### config.mk
export PLATFORM = asap7
export DESIGN_NAME = result_deskew_reader_flat
export DESIGN_NICKNAME = d
export VERILOG_FILES = /design/src/rtl/result_deskew_reader_if.sv /design/src/rtl/result_deskew_reader.sv /design/src/flat_wrapper.sv
export SDC_FILE = /design/constraint.sdc
export NUM_CORES = 2
export LEC_CHECK = 0
export ABC_AREA = 1
export BUFFER_PORTS_ARGS = -buffer_cell BUFx2_ASAP7_75t_R
export CORE_MARGIN = 3
export CORE_UTILIZATION = 65
export CORNER = BC
export DETAILED_ROUTE_END_ITERATION = 16
export PLACE_DENSITY = 0.86
export SLEW_MARGIN = 20
export SYNTH_ARGS = -nofsm -noshare
export SYNTH_HDL_FRONTEND = slang
export SYNTH_SLANG_ARGS = --single-unit
### constraint.sdc
# times in ps, capacitances in fF
create_clock -name clk -period 625 [get_ports clk]
set_clock_uncertainty 15 [all_clocks]
set_input_delay 125 -clock clk [delete_from_list [all_inputs] [get_ports clk]]
set_output_delay 125 -clock clk [all_outputs]
set_load 0.5 [all_outputs]
### src/rtl/result_deskew_reader_if.sv
// Row stream from result_deskew_reader to the host/compare logic.
// The producer drives row_valid/row_data/row_idx/mat_idx; the consumer drives row_ready.
interface result_deskew_reader_if #(
  parameter int unsigned ARRAY_SIZE     = 8,
  parameter int unsigned OUT_DATA_WIDTH = 16
);
  localparam int unsigned RowW = ARRAY_SIZE * OUT_DATA_WIDTH;
  localparam int unsigned IdxW = $clog2(ARRAY_SIZE);

  logic            row_valid;
  logic            row_ready;
  logic [RowW-1:0] row_data;
  logic [IdxW-1:0] row_idx;
  logic [1:0]      mat_idx;

  modport master (
    output row_valid,
    output row_data,
    output row_idx,
    output mat_idx,
    input  row_ready
  );

  modport slave (
    input  row_valid,
    input  row_data,
    input  row_idx,
    input  mat_idx,
    output row_ready
  );
endinterface

### src/rtl/result_deskew_reader.sv
// Drains the diagonal-packed result banks c0/c1/c2 and streams each matrix row-major.
// Each bank address k holds anti-diagonal i+j=k; it is unpacked into an 8x8 buffer and
// the buffer is then presented one row per valid/ready handshake.
module result_deskew_reader #(
  parameter int unsigned ARRAY_SIZE     = 8,
  parameter int unsigned OUT_DATA_WIDTH = 16,
  parameter int unsigned NUM_MAT        = 3
) (
  input  logic                                 clk,
  input  logic                                 srstn,
  input  logic                                 start,
  output logic [5:0]                           sram_raddr_c,
  input  logic [ARRAY_SIZE*OUT_DATA_WIDTH-1:0] sram_rdata_c0,
  input  logic [ARRAY_SIZE*OUT_DATA_WIDTH-1:0] sram_rdata_c1,
  input  logic [ARRAY_SIZE*OUT_DATA_WIDTH-1:0] sram_rdata_c2,
  result_deskew_reader_if.master               row_if,
  output logic                                 busy,
  output logic                                 done
);

  localparam int unsigned W       = OUT_DATA_WIDTH;
  localparam int unsigned RowW    = ARRAY_SIZE * W;
  localparam int unsigned NumDiag = 2 * ARRAY_SIZE - 1;
  localparam int unsigned CntW    = $clog2(NumDiag + 1);
  localparam int unsigned IdxW    = $clog2(ARRAY_SIZE);

  typedef enum logic [1:0] {StIdle, StRead, StStream, StFin} state_e;

  state_e          state_q, state_d;
  // READ phase counter: 0..NumDiag-1 issue addresses, NumDiag waits for the last capture.
  logic [CntW-1:0] cnt_q, cnt_d;
  logic            cap_en_q;
  logic [CntW-1:0] cap_addr_q;
  logic [IdxW-1:0] row_q, row_d;
  logic [1:0]      mat_q, mat_d;
  logic [W-1:0]    buf_q [ARRAY_SIZE][ARRAY_SIZE];
  logic [RowW-1:0] rdata_sel;

  // Slot of element (i,j) inside the word for diagonal i+j. Short (upper-left) diagonals
  // are right-aligned into the top slots, so the slot depends on j; long ones on i.
  function automatic int unsigned slot_of(input int unsigned i, input int unsigned j);
    return (i + j < ARRAY_SIZE) ? (ARRAY_SIZE - 1 - j) : i;
  endfunction

  // Bank select follows the matrix currently being drained.
  always_comb begin
    case (mat_q)
      2'd0:    rdata_sel = sram_rdata_c0;
      2'd1:    rdata_sel = sram_rdata_c1;
      default: rdata_sel = sram_rdata_c2;
    endcase
  end

  // Next-state, counters and control outputs.
  always_comb begin
    state_d          = state_q;
    cnt_d            = cnt_q;
    row_d            = row_q;
    mat_d            = mat_q;
    sram_raddr_c     = '0;
    row_if.row_valid = 1'b0;
    busy             = (state_q != StIdle);
    done             = (state_q == StFin);
    case (state_q)
      StIdle: begin
        if (start) begin
          state_d = StRead;
          cnt_d   = '0;
          row_d   = '0;
          mat_d   = 2'd0;
        end
      end
      StRead: begin
        if (cnt_q < CntW'(NumDiag)) begin
          sram_raddr_c = 6'(cnt_q);
        end
        cnt_d = cnt_q + 1'b1;
        if (cnt_q == CntW'(NumDiag)) begin
          state_d = StStream;
          cnt_d   = '0;
        end
      end
      StStream: begin
        row_if.row_valid = 1'b1;
        if (row_if.row_ready) begin
          if (row_q == IdxW'(ARRAY_SIZE - 1)) begin
            row_d = '0;
            if (mat_q < 2'(NUM_MAT - 1)) begin
              mat_d   = mat_q + 2'd1;
              state_d = StRead;
            end else begin
              state_d = StFin;
            end
          end else begin
            row_d = row_q + 1'b1;
          end
        end
      end
      StFin: begin
        state_d = StIdle;
      end
      default: begin
        state_d = StIdle;
      end
    endcase
  end

  // Row data is only driven while streaming so idle/read cycles show zeros.
  always_comb begin
    row_if.row_data = '0;
    if (state_q == StStream) begin
      for (int j = 0; j < int'(ARRAY_SIZE); j++) begin
        row_if.row_data[j*W +: W] = buf_q[row_q][j];
      end
    end
  end

  assign row_if.row_idx = row_q;
  assign row_if.mat_idx = mat_q;

  // FSM state and counters.
  always_ff @(posedge clk or negedge srstn) begin
    if (!srstn) begin
      state_q <= StIdle;
      cnt_q   <= '0;
      row_q   <= '0;
      mat_q   <= 2'd0;
    end else begin
      state_q <= state_d;
      cnt_q   <= cnt_d;
      row_q   <= row_d;
      mat_q   <= mat_d;
    end
  end

  // Tracks which address's data arrives from the SRAM this cycle (one-cycle read latency).
  always_ff @(posedge clk or negedge srstn) begin
    if (!srstn) begin
      cap_en_q   <= 1'b0;
      cap_addr_q <= '0;
    end else begin
      cap_en_q   <= (state_q == StRead) && (cnt_q < CntW'(NumDiag));
      cap_addr_q <= cnt_q;
    end
  end

  // Scatter the returned diagonal into the row buffer; unused slots are never read.
  always_ff @(posedge clk or negedge srstn) begin
    if (!srstn) begin
      for (int i = 0; i < int'(ARRAY_SIZE); i++) begin
        for (int j = 0; j < int'(ARRAY_SIZE); j++) begin
          buf_q[i][j] <= '0;
        end
      end
    end else if (cap_en_q) begin
      for (int i = 0; i < int'(ARRAY_SIZE); i++) begin
        for (int j = 0; j < int'(ARRAY_SIZE); j++) begin
          if (cap_addr_q == CntW'(i + j)) begin
            buf_q[i][j] <= rdata_sel[slot_of(i, j)*W +: W];
          end
        end
      end
    end
  end

endmodule

### src/flat_wrapper.sv
// flat-port wrapper written by rule: the top's interface ports become plain ports
module result_deskew_reader_flat 
#(
  parameter int unsigned ARRAY_SIZE     = 8,
  parameter int unsigned OUT_DATA_WIDTH = 16,
  parameter int unsigned NUM_MAT        = 3
)
  (clk, srstn, start, sram_raddr_c, sram_rdata_c0, sram_rdata_c1, sram_rdata_c2, busy, done, row_if_row_valid, row_if_row_data, row_if_row_idx, row_if_mat_idx, row_if_row_ready);
  result_deskew_reader_if #(.ARRAY_SIZE(ARRAY_SIZE), .OUT_DATA_WIDTH(OUT_DATA_WIDTH)) row_if_i ();
  input  logic clk;
  input  logic srstn;
  input  logic start;
  output logic [5:0] sram_raddr_c;
  input  logic [ARRAY_SIZE*OUT_DATA_WIDTH-1:0] sram_rdata_c0;
  input  logic [ARRAY_SIZE*OUT_DATA_WIDTH-1:0] sram_rdata_c1;
  input  logic [ARRAY_SIZE*OUT_DATA_WIDTH-1:0] sram_rdata_c2;
  output logic busy;
  output logic done;
  output wire logic [$bits(row_if_i.row_valid)-1:0] row_if_row_valid;
  output wire logic [$bits(row_if_i.row_data)-1:0] row_if_row_data;
  output wire logic [$bits(row_if_i.row_idx)-1:0] row_if_row_idx;
  output wire logic [$bits(row_if_i.mat_idx)-1:0] row_if_mat_idx;
  input wire logic [$bits(row_if_i.row_ready)-1:0] row_if_row_ready;
  assign row_if_row_valid = row_if_i.row_valid;
  assign row_if_row_data = row_if_i.row_data;
  assign row_if_row_idx = row_if_i.row_idx;
  assign row_if_mat_idx = row_if_i.mat_idx;
  assign row_if_i.row_ready = row_if_row_ready;
  result_deskew_reader #(.ARRAY_SIZE(ARRAY_SIZE), .OUT_DATA_WIDTH(OUT_DATA_WIDTH), .NUM_MAT(NUM_MAT)) u_core (.clk(clk), .srstn(srstn), .start(start), .sram_raddr_c(sram_raddr_c), .sram_rdata_c0(sram_rdata_c0), .sram_rdata_c1(sram_rdata_c1), .sram_rdata_c2(sram_rdata_c2), .row_if(row_if_i), .busy(busy), .done(done));
endmodule
# [Yosys cells after proc, flatten, opt, wreduce, memory -nomap -nowiden]
# Cells that the tools add are included.
[op_classes] n_addsub=3 mul=0 div=0 n_lt_le_gt_ge=3 eq_ne=25 n_shift=0 n_mux=26 bitwise=1 reduce_logical=26
[ops] operator="binary-select mux 128 bit (select 3 bit)" count=1
[ops] operator="two-way mux 128 bit" count=3
[ops] operator="case mux 128 bit (2 select lines)" count=1
[ops] operator="equality test 4 bit, second input constant" count=8
[ops] operator="AND reduction 2 bit" count=16
[ops] operator="two-way mux 2 bit" count=9
[ops] operator="equality test 4 x 3 -> 1 bit, second input constant" count=4
[ops] operator="two-way mux 4 bit" count=3
[ops] operator="two-way mux 3 bit" count=3
[ops] operator="equality test 4 x 2 -> 1 bit, second input constant" count=2
[ops] operator="case mux 2 bit (4 select lines)" count=1
[ops] operator="case mux 4 bit (2 select lines)" count=1
[ops] operator="two-way mux 6 bit" count=1
[ops] operator="inequality test 2 x 1 -> 1 bit, second input constant" count=3
[ops] operator="case mux 3 bit (2 select lines)" count=1
[ops] operator="nonzero test 2 bit" count=3
[ops] operator="AND reduction 5 bit" count=1
[ops] operator="adder 4 x 1 -> 4 bit, second input constant" count=1
[ops] operator="equality test 2 x 1 -> 1 bit, second input constant" count=2
[ops] operator="equality test 2 bit, second input constant" count=2
[ops] operator="equality test 4 x 1 -> 1 bit, second input constant" count=1
[ops] operator=">= comparator 4 bit, second input constant" count=1
[ops] operator="zero test 2 bit" count=2
[ops] operator="zero test 4 bit" count=1
[ops] operator="other kinds (12)" count=13
[word_totals] regBits=1040 latch_bits=0 mem_bits_rw=0 rom_bits=0 in_bits=388 out_inout_bits=142 mem_count=0

# [Depth between registers and ports, before layout]
[depth] ltp_word=5 depth_mapped=8 depth_no_buf=7

# [Worst setup path after synthesis]
# Ideal clock, no wire load.
[synth_timing] path_type="reg2out" start="register u_core.state_q[1]" end="output row_if_row_data[70]" arrival_time_ps=180.0 path_slack_ps=305.0 path_stages_with_launch=8 path_buffers=2 cell_sequence="DFFASRHQNx1 -> INVx2 -> NAND2x1 -> INVx3 -> BUFx3 -> BUFx3 -> OAI21x1 -> NOR2x1"
[synth_via] elab_chain_cells=2
[synth_rtl] element="start: declaration" line_no="result_deskew_reader.sv:29" source="state_e state_q, state_d;"
[synth_rtl] element="start signal: assignment" line_no="result_deskew_reader.sv:124" source="state_q <= StIdle;"
[synth_rtl] element="start signal: assignment" line_no="result_deskew_reader.sv:129" source="state_q <= state_d;"
[synth_rtl] element="equality test 2 bit" line_no="result_deskew_reader.sv:111" source="if (state_q == StStream) begin"
[synth_rtl] element="two-way mux 128 bit" line_no="result_deskew_reader.sv:111"
[synth_rtl] element="end: declaration" line_no="flat_wrapper.sv:20" source="output wire logic [$bits(row_if_i.row_data)-1:0] row_if_row_data;"
# Every way passes these cells.

# [Worst setup path in the final report]
[layout_timing] start="register u_core.row_q[1], in the netlist u_core.row_if.row_idx[1]" end="output row_if_row_data[45]"
[layout_via] elab_chain_cells=5
[layout_rtl] element="start: declaration" line_no="result_deskew_reader.sv:34" source="logic [IdxW-1:0] row_q, row_d;"
[layout_rtl] element="start signal: assignment" line_no="result_deskew_reader.sv:131" source="row_q <= row_d;"
[layout_rtl] element="NOT 3 -> 4 bit (not written as such)" line_no="result_deskew_reader.sv:113" source="row_if.row_data[j*W +: W] = buf_q[row_q][j];"
[layout_rtl] element="binary-select mux 128 bit (select 3 bit)" line_no="result_deskew_reader.sv:113"
[layout_rtl] element="two-way mux 128 bit (2 in series)"
[layout_rtl] element="two-way mux 128 bit" line_no="result_deskew_reader.sv:111"
# Every way passes these cells. The select of a mux whose other input is x is not followed.

==> flow_summary.toml <==
[global_route]
grt.total_usage_pct = 17.03
grt_pass1_vias = 56300
grt_max_degree = 133
grt_pass1_wl_mm = 37.56
grt.overflow.total = 0

[flow_run]
maxCapViolCount = 0

[final_layout]
syn2layout_area_growth_pct = 10.72
drive_above_1_share_pct = 14.11
instances_no_fill = 7458
n_antenna_cell = 0
stdcell_area_um2 = 957.4
final_nets = 7466
multi_input_area_um2 = 404.0
regArea_um2 = 394.2
fillers = 6386

[floorplanning]
die_h_um = 42.47
initial_core_util_pct = 65.67
pin_count = 530
fp.dieArea_um2 = 1804
core_um2 = 1317
die_w_um = 42.47
row_count = 134

[placed_design]
port-buffer-count = 527
gp_congestion = 0.6349
placedInstanceArea_um2 = 931.4
place_inst = 7350
dp_hpwl_mm = 17.35

[setup_path]
rr_worst_depth = 6
end_kind = "output port"
setup.worst_path.start = "u_core.row_if.row_idx[1]$_DFFE_PN0P_"
arrival_ps = 443
ff2ff_setup_slack_ps = 176
start_kind = "register"
cp.required_ps = 485
crit_type = "register to output port"
r2r-end = "u_core.buf_q[995]$_DFFE_PN0P_"
crit_path_end = "row_if_row_data[45]"
cp_max_fo = 56
timing.rr.start = "u_core.cap_addr_q[2]$_DFF_PN0_"

[clock_tree]
ctsResizeCount = 0
htree_levels = 2
clk_latency_ps = 88
cts_buffers = 53
clk_path_buf_depth = 3
cts.sinks = 1040
clkTransAtPathRegs_ps = 16
postCtsSetupBuffers = 0
hold_buffers = 0
cts_tree = "done"
ctsRootBufferMaster = "BUFx8"

[logic_synthesis]
synth.largest_area_cell = "DFFASRHQNx1"
synth.cell_area_um2 = 864.7
async_flop_share_pct = 100.0
yosysWarningCount = 1
synth_area_leaders = "DFFASRHQNx1, OAI21x1, AO21x1"
yosys_most_used_dff = "DFFASRHQNx1"
syn_avg_cell_area_um2 = 0.1475
ys_seq_area_share_pct = 45.59
yosysUniqueCellTypes = 30
synth_top_area_share_pct = 45.59
synth_top_cells_by_count = "DFFASRHQNx1, OAI21x1, AO21x1, NOR2x1, AOI21x1"
synth_cells = 5862
synth_seq_cells = 1040

[timing]
worst_slew_pin_slew_ps = 351.6
clock.fmax_ghz = 1.716
setup_viol = 0
hold_viol_final = 0
fin_crit_ps = 582.8
min_period_over_period_pct = 93.24
setup_tns_ps = 0
report.final.slew_viol_count = 62
hold_ws_ps = 25.80
max_slew_margin_pct = -9.872
rsz0062_at_grt = "false"

[power]
finalPower_mw = 13.49
ir_worst_vdd_uv = 5453
p_per_area_nw_per_um2 = 14090
p_leak_nw = 444.8

[drt]
drc_errors = 0
vias = 65370
drtAntennaViolNets = 0
m2_length_mm = 6.486
avgViaCountPerCell = 8.765
drt_first_iter_violations = 1902
dr_wl_m4_mm = 6.414
drt-total-wl_mm = 26.61
route.m3.wl_mm = 12.48
first_pass_iters = 4
wire_per_inst_um = 3.568

[worst_hold_path]
worstHoldPathType = "register to register"
worstHoldStart = "u_core.cnt_q[1]$_DFFE_PN0P_"

[outcome]
violations = "slew limit"
run_status = "finished with violations"
## state kept, by name, indices dropped and copies added (netlist names)
signal / count
u_core.buf_q: 1024
u_core.state_q: 2
u_core.cnt_q: 4
u_core.cap_addr_q: 4
u_core.row_if.row_idx: 3
u_core.row_if.mat_idx: 2
u_core.cap_en_q: 1
## critical path, cell delays in order, from the launching register on
cell and delay, ps:
DFFASRHQNx1 63, INVx4 31, BUFx3 54, AO21x1 41, AOI21x1 12, OAI21x1 12, AOI21x1 15, BUFx2 18
## stage by stage
step           setup slack (ps)  util (%)
2_1_floorplan             305.0         -
3_3_place_gp              168.1     70.73
3_5_place_dp              167.5     70.73
4_1_cts                   71.63     72.49
5_1_grt                   49.16     72.71
6_report                  42.22     72.71
## layout by cell type (no fill, tap or decap)
cell	Yosys	layout
AND3x1	14	10
INVx13	0	1
BUFx3	113	105
AOI221x1	128	128
OAI21x1	1040	1040
INVx2	5	1
DFFASRHQNx1	1040	1040
NOR2x1	550	548
TIEHIx1	1	1040
BUFx12f	1	1
OAI22x1	50	50
AND3x4	1	5
TIELOx1	1	2
OA21x2	8	8
AO32x1	1	1
AO21x1	878	878
NAND2x2	3	12
BUFx16f	0	58
AND2x2	172	171
BUFx6f	19	55
CKINVDCx5p33	0	1
INVx4	0	14
INVx8	0	1
BUFx12	0	12
AND2x4	2	3
BUFx8	0	11
NOR3x1	2	2
INVx3	2	6
NAND3x1	5	5
NOR2x2	2	4
INVx1	490	490
AOI211x1	119	119
BUFx2	428	533
INVx5	0	3
AOI21x1	522	522
NAND2x1	251	242
## report_power, final
part	total (mW)	switching [mW]	internal [mW]	leakage [nW]
clock network	1.91	0.932	0.976	22.4
logic	6.60	4.25	2.35	294
registers	4.98	0.723	4.26	129
total	13.5	5.91	7.58	445
## how the worst min path moves through the flow
| stage | end | slack (ps) | cells past startpoint |
|---|---|---|---|
| 3_5_place_dp | u_core.cnt_q[2]$_DFFE_PN0P_ | 30 | 1 |
| 4_1_cts | u_core.buf_q[904]$_DFFE_PN0P_ | 21 | 1 |
| 3_3_place_gp | u_core.cnt_q[2]$_DFFE_PN0P_ | 29 | 1 |
| 5_1_grt | u_core.buf_q[903]$_DFFE_PN0P_ | 24 | 1 |
| 2_1_floorplan | u_core.cnt_q[2]$_DFFE_PN0P_ | 28 | 1 |
| 6_report | u_core.cap_addr_q[1]$_DFF_PN0_ | 26 | 1 |
## metal layers
layer | global-route usage [%] | vias up
M7 | 0 | -
M6 | 0.08082 | 12
M5 | 4.318 | 59
M4 | 10.34 | 807
M3 | 33.24 | 8022
M2 | 36.19 | 35330
M1 | - | 21140
## cell type report
cell class | count | area share, %
Clock inverter | 20 | 0.2223
Inverter | 497 | 2.299
Tie cell | 1042 | 4.760
Multi-Input combinational cell | 3748 | 42.20
Sequential cell | 1040 | 41.18
Tap cell | 336 | 1.023
Timing Repair Buffer | 696 | 6.116
Clock buffer | 79 | 2.204
## cells by family (layout without fill, tap and decap cells)
logic type | after synthesis | count (layout) | synth area share, %
AOI/OAI and AO/OA | 2746 | 2746 | 36.33
and+or+nand+nor | 1002 | 1002 | 10.26
DFF | 1040 | 1040 | 45.59
buffers and inverters | 1072 | 1292 | 7.810
other | 2 | 1042 | 0.01012
(Power assumes the default switching activity.)
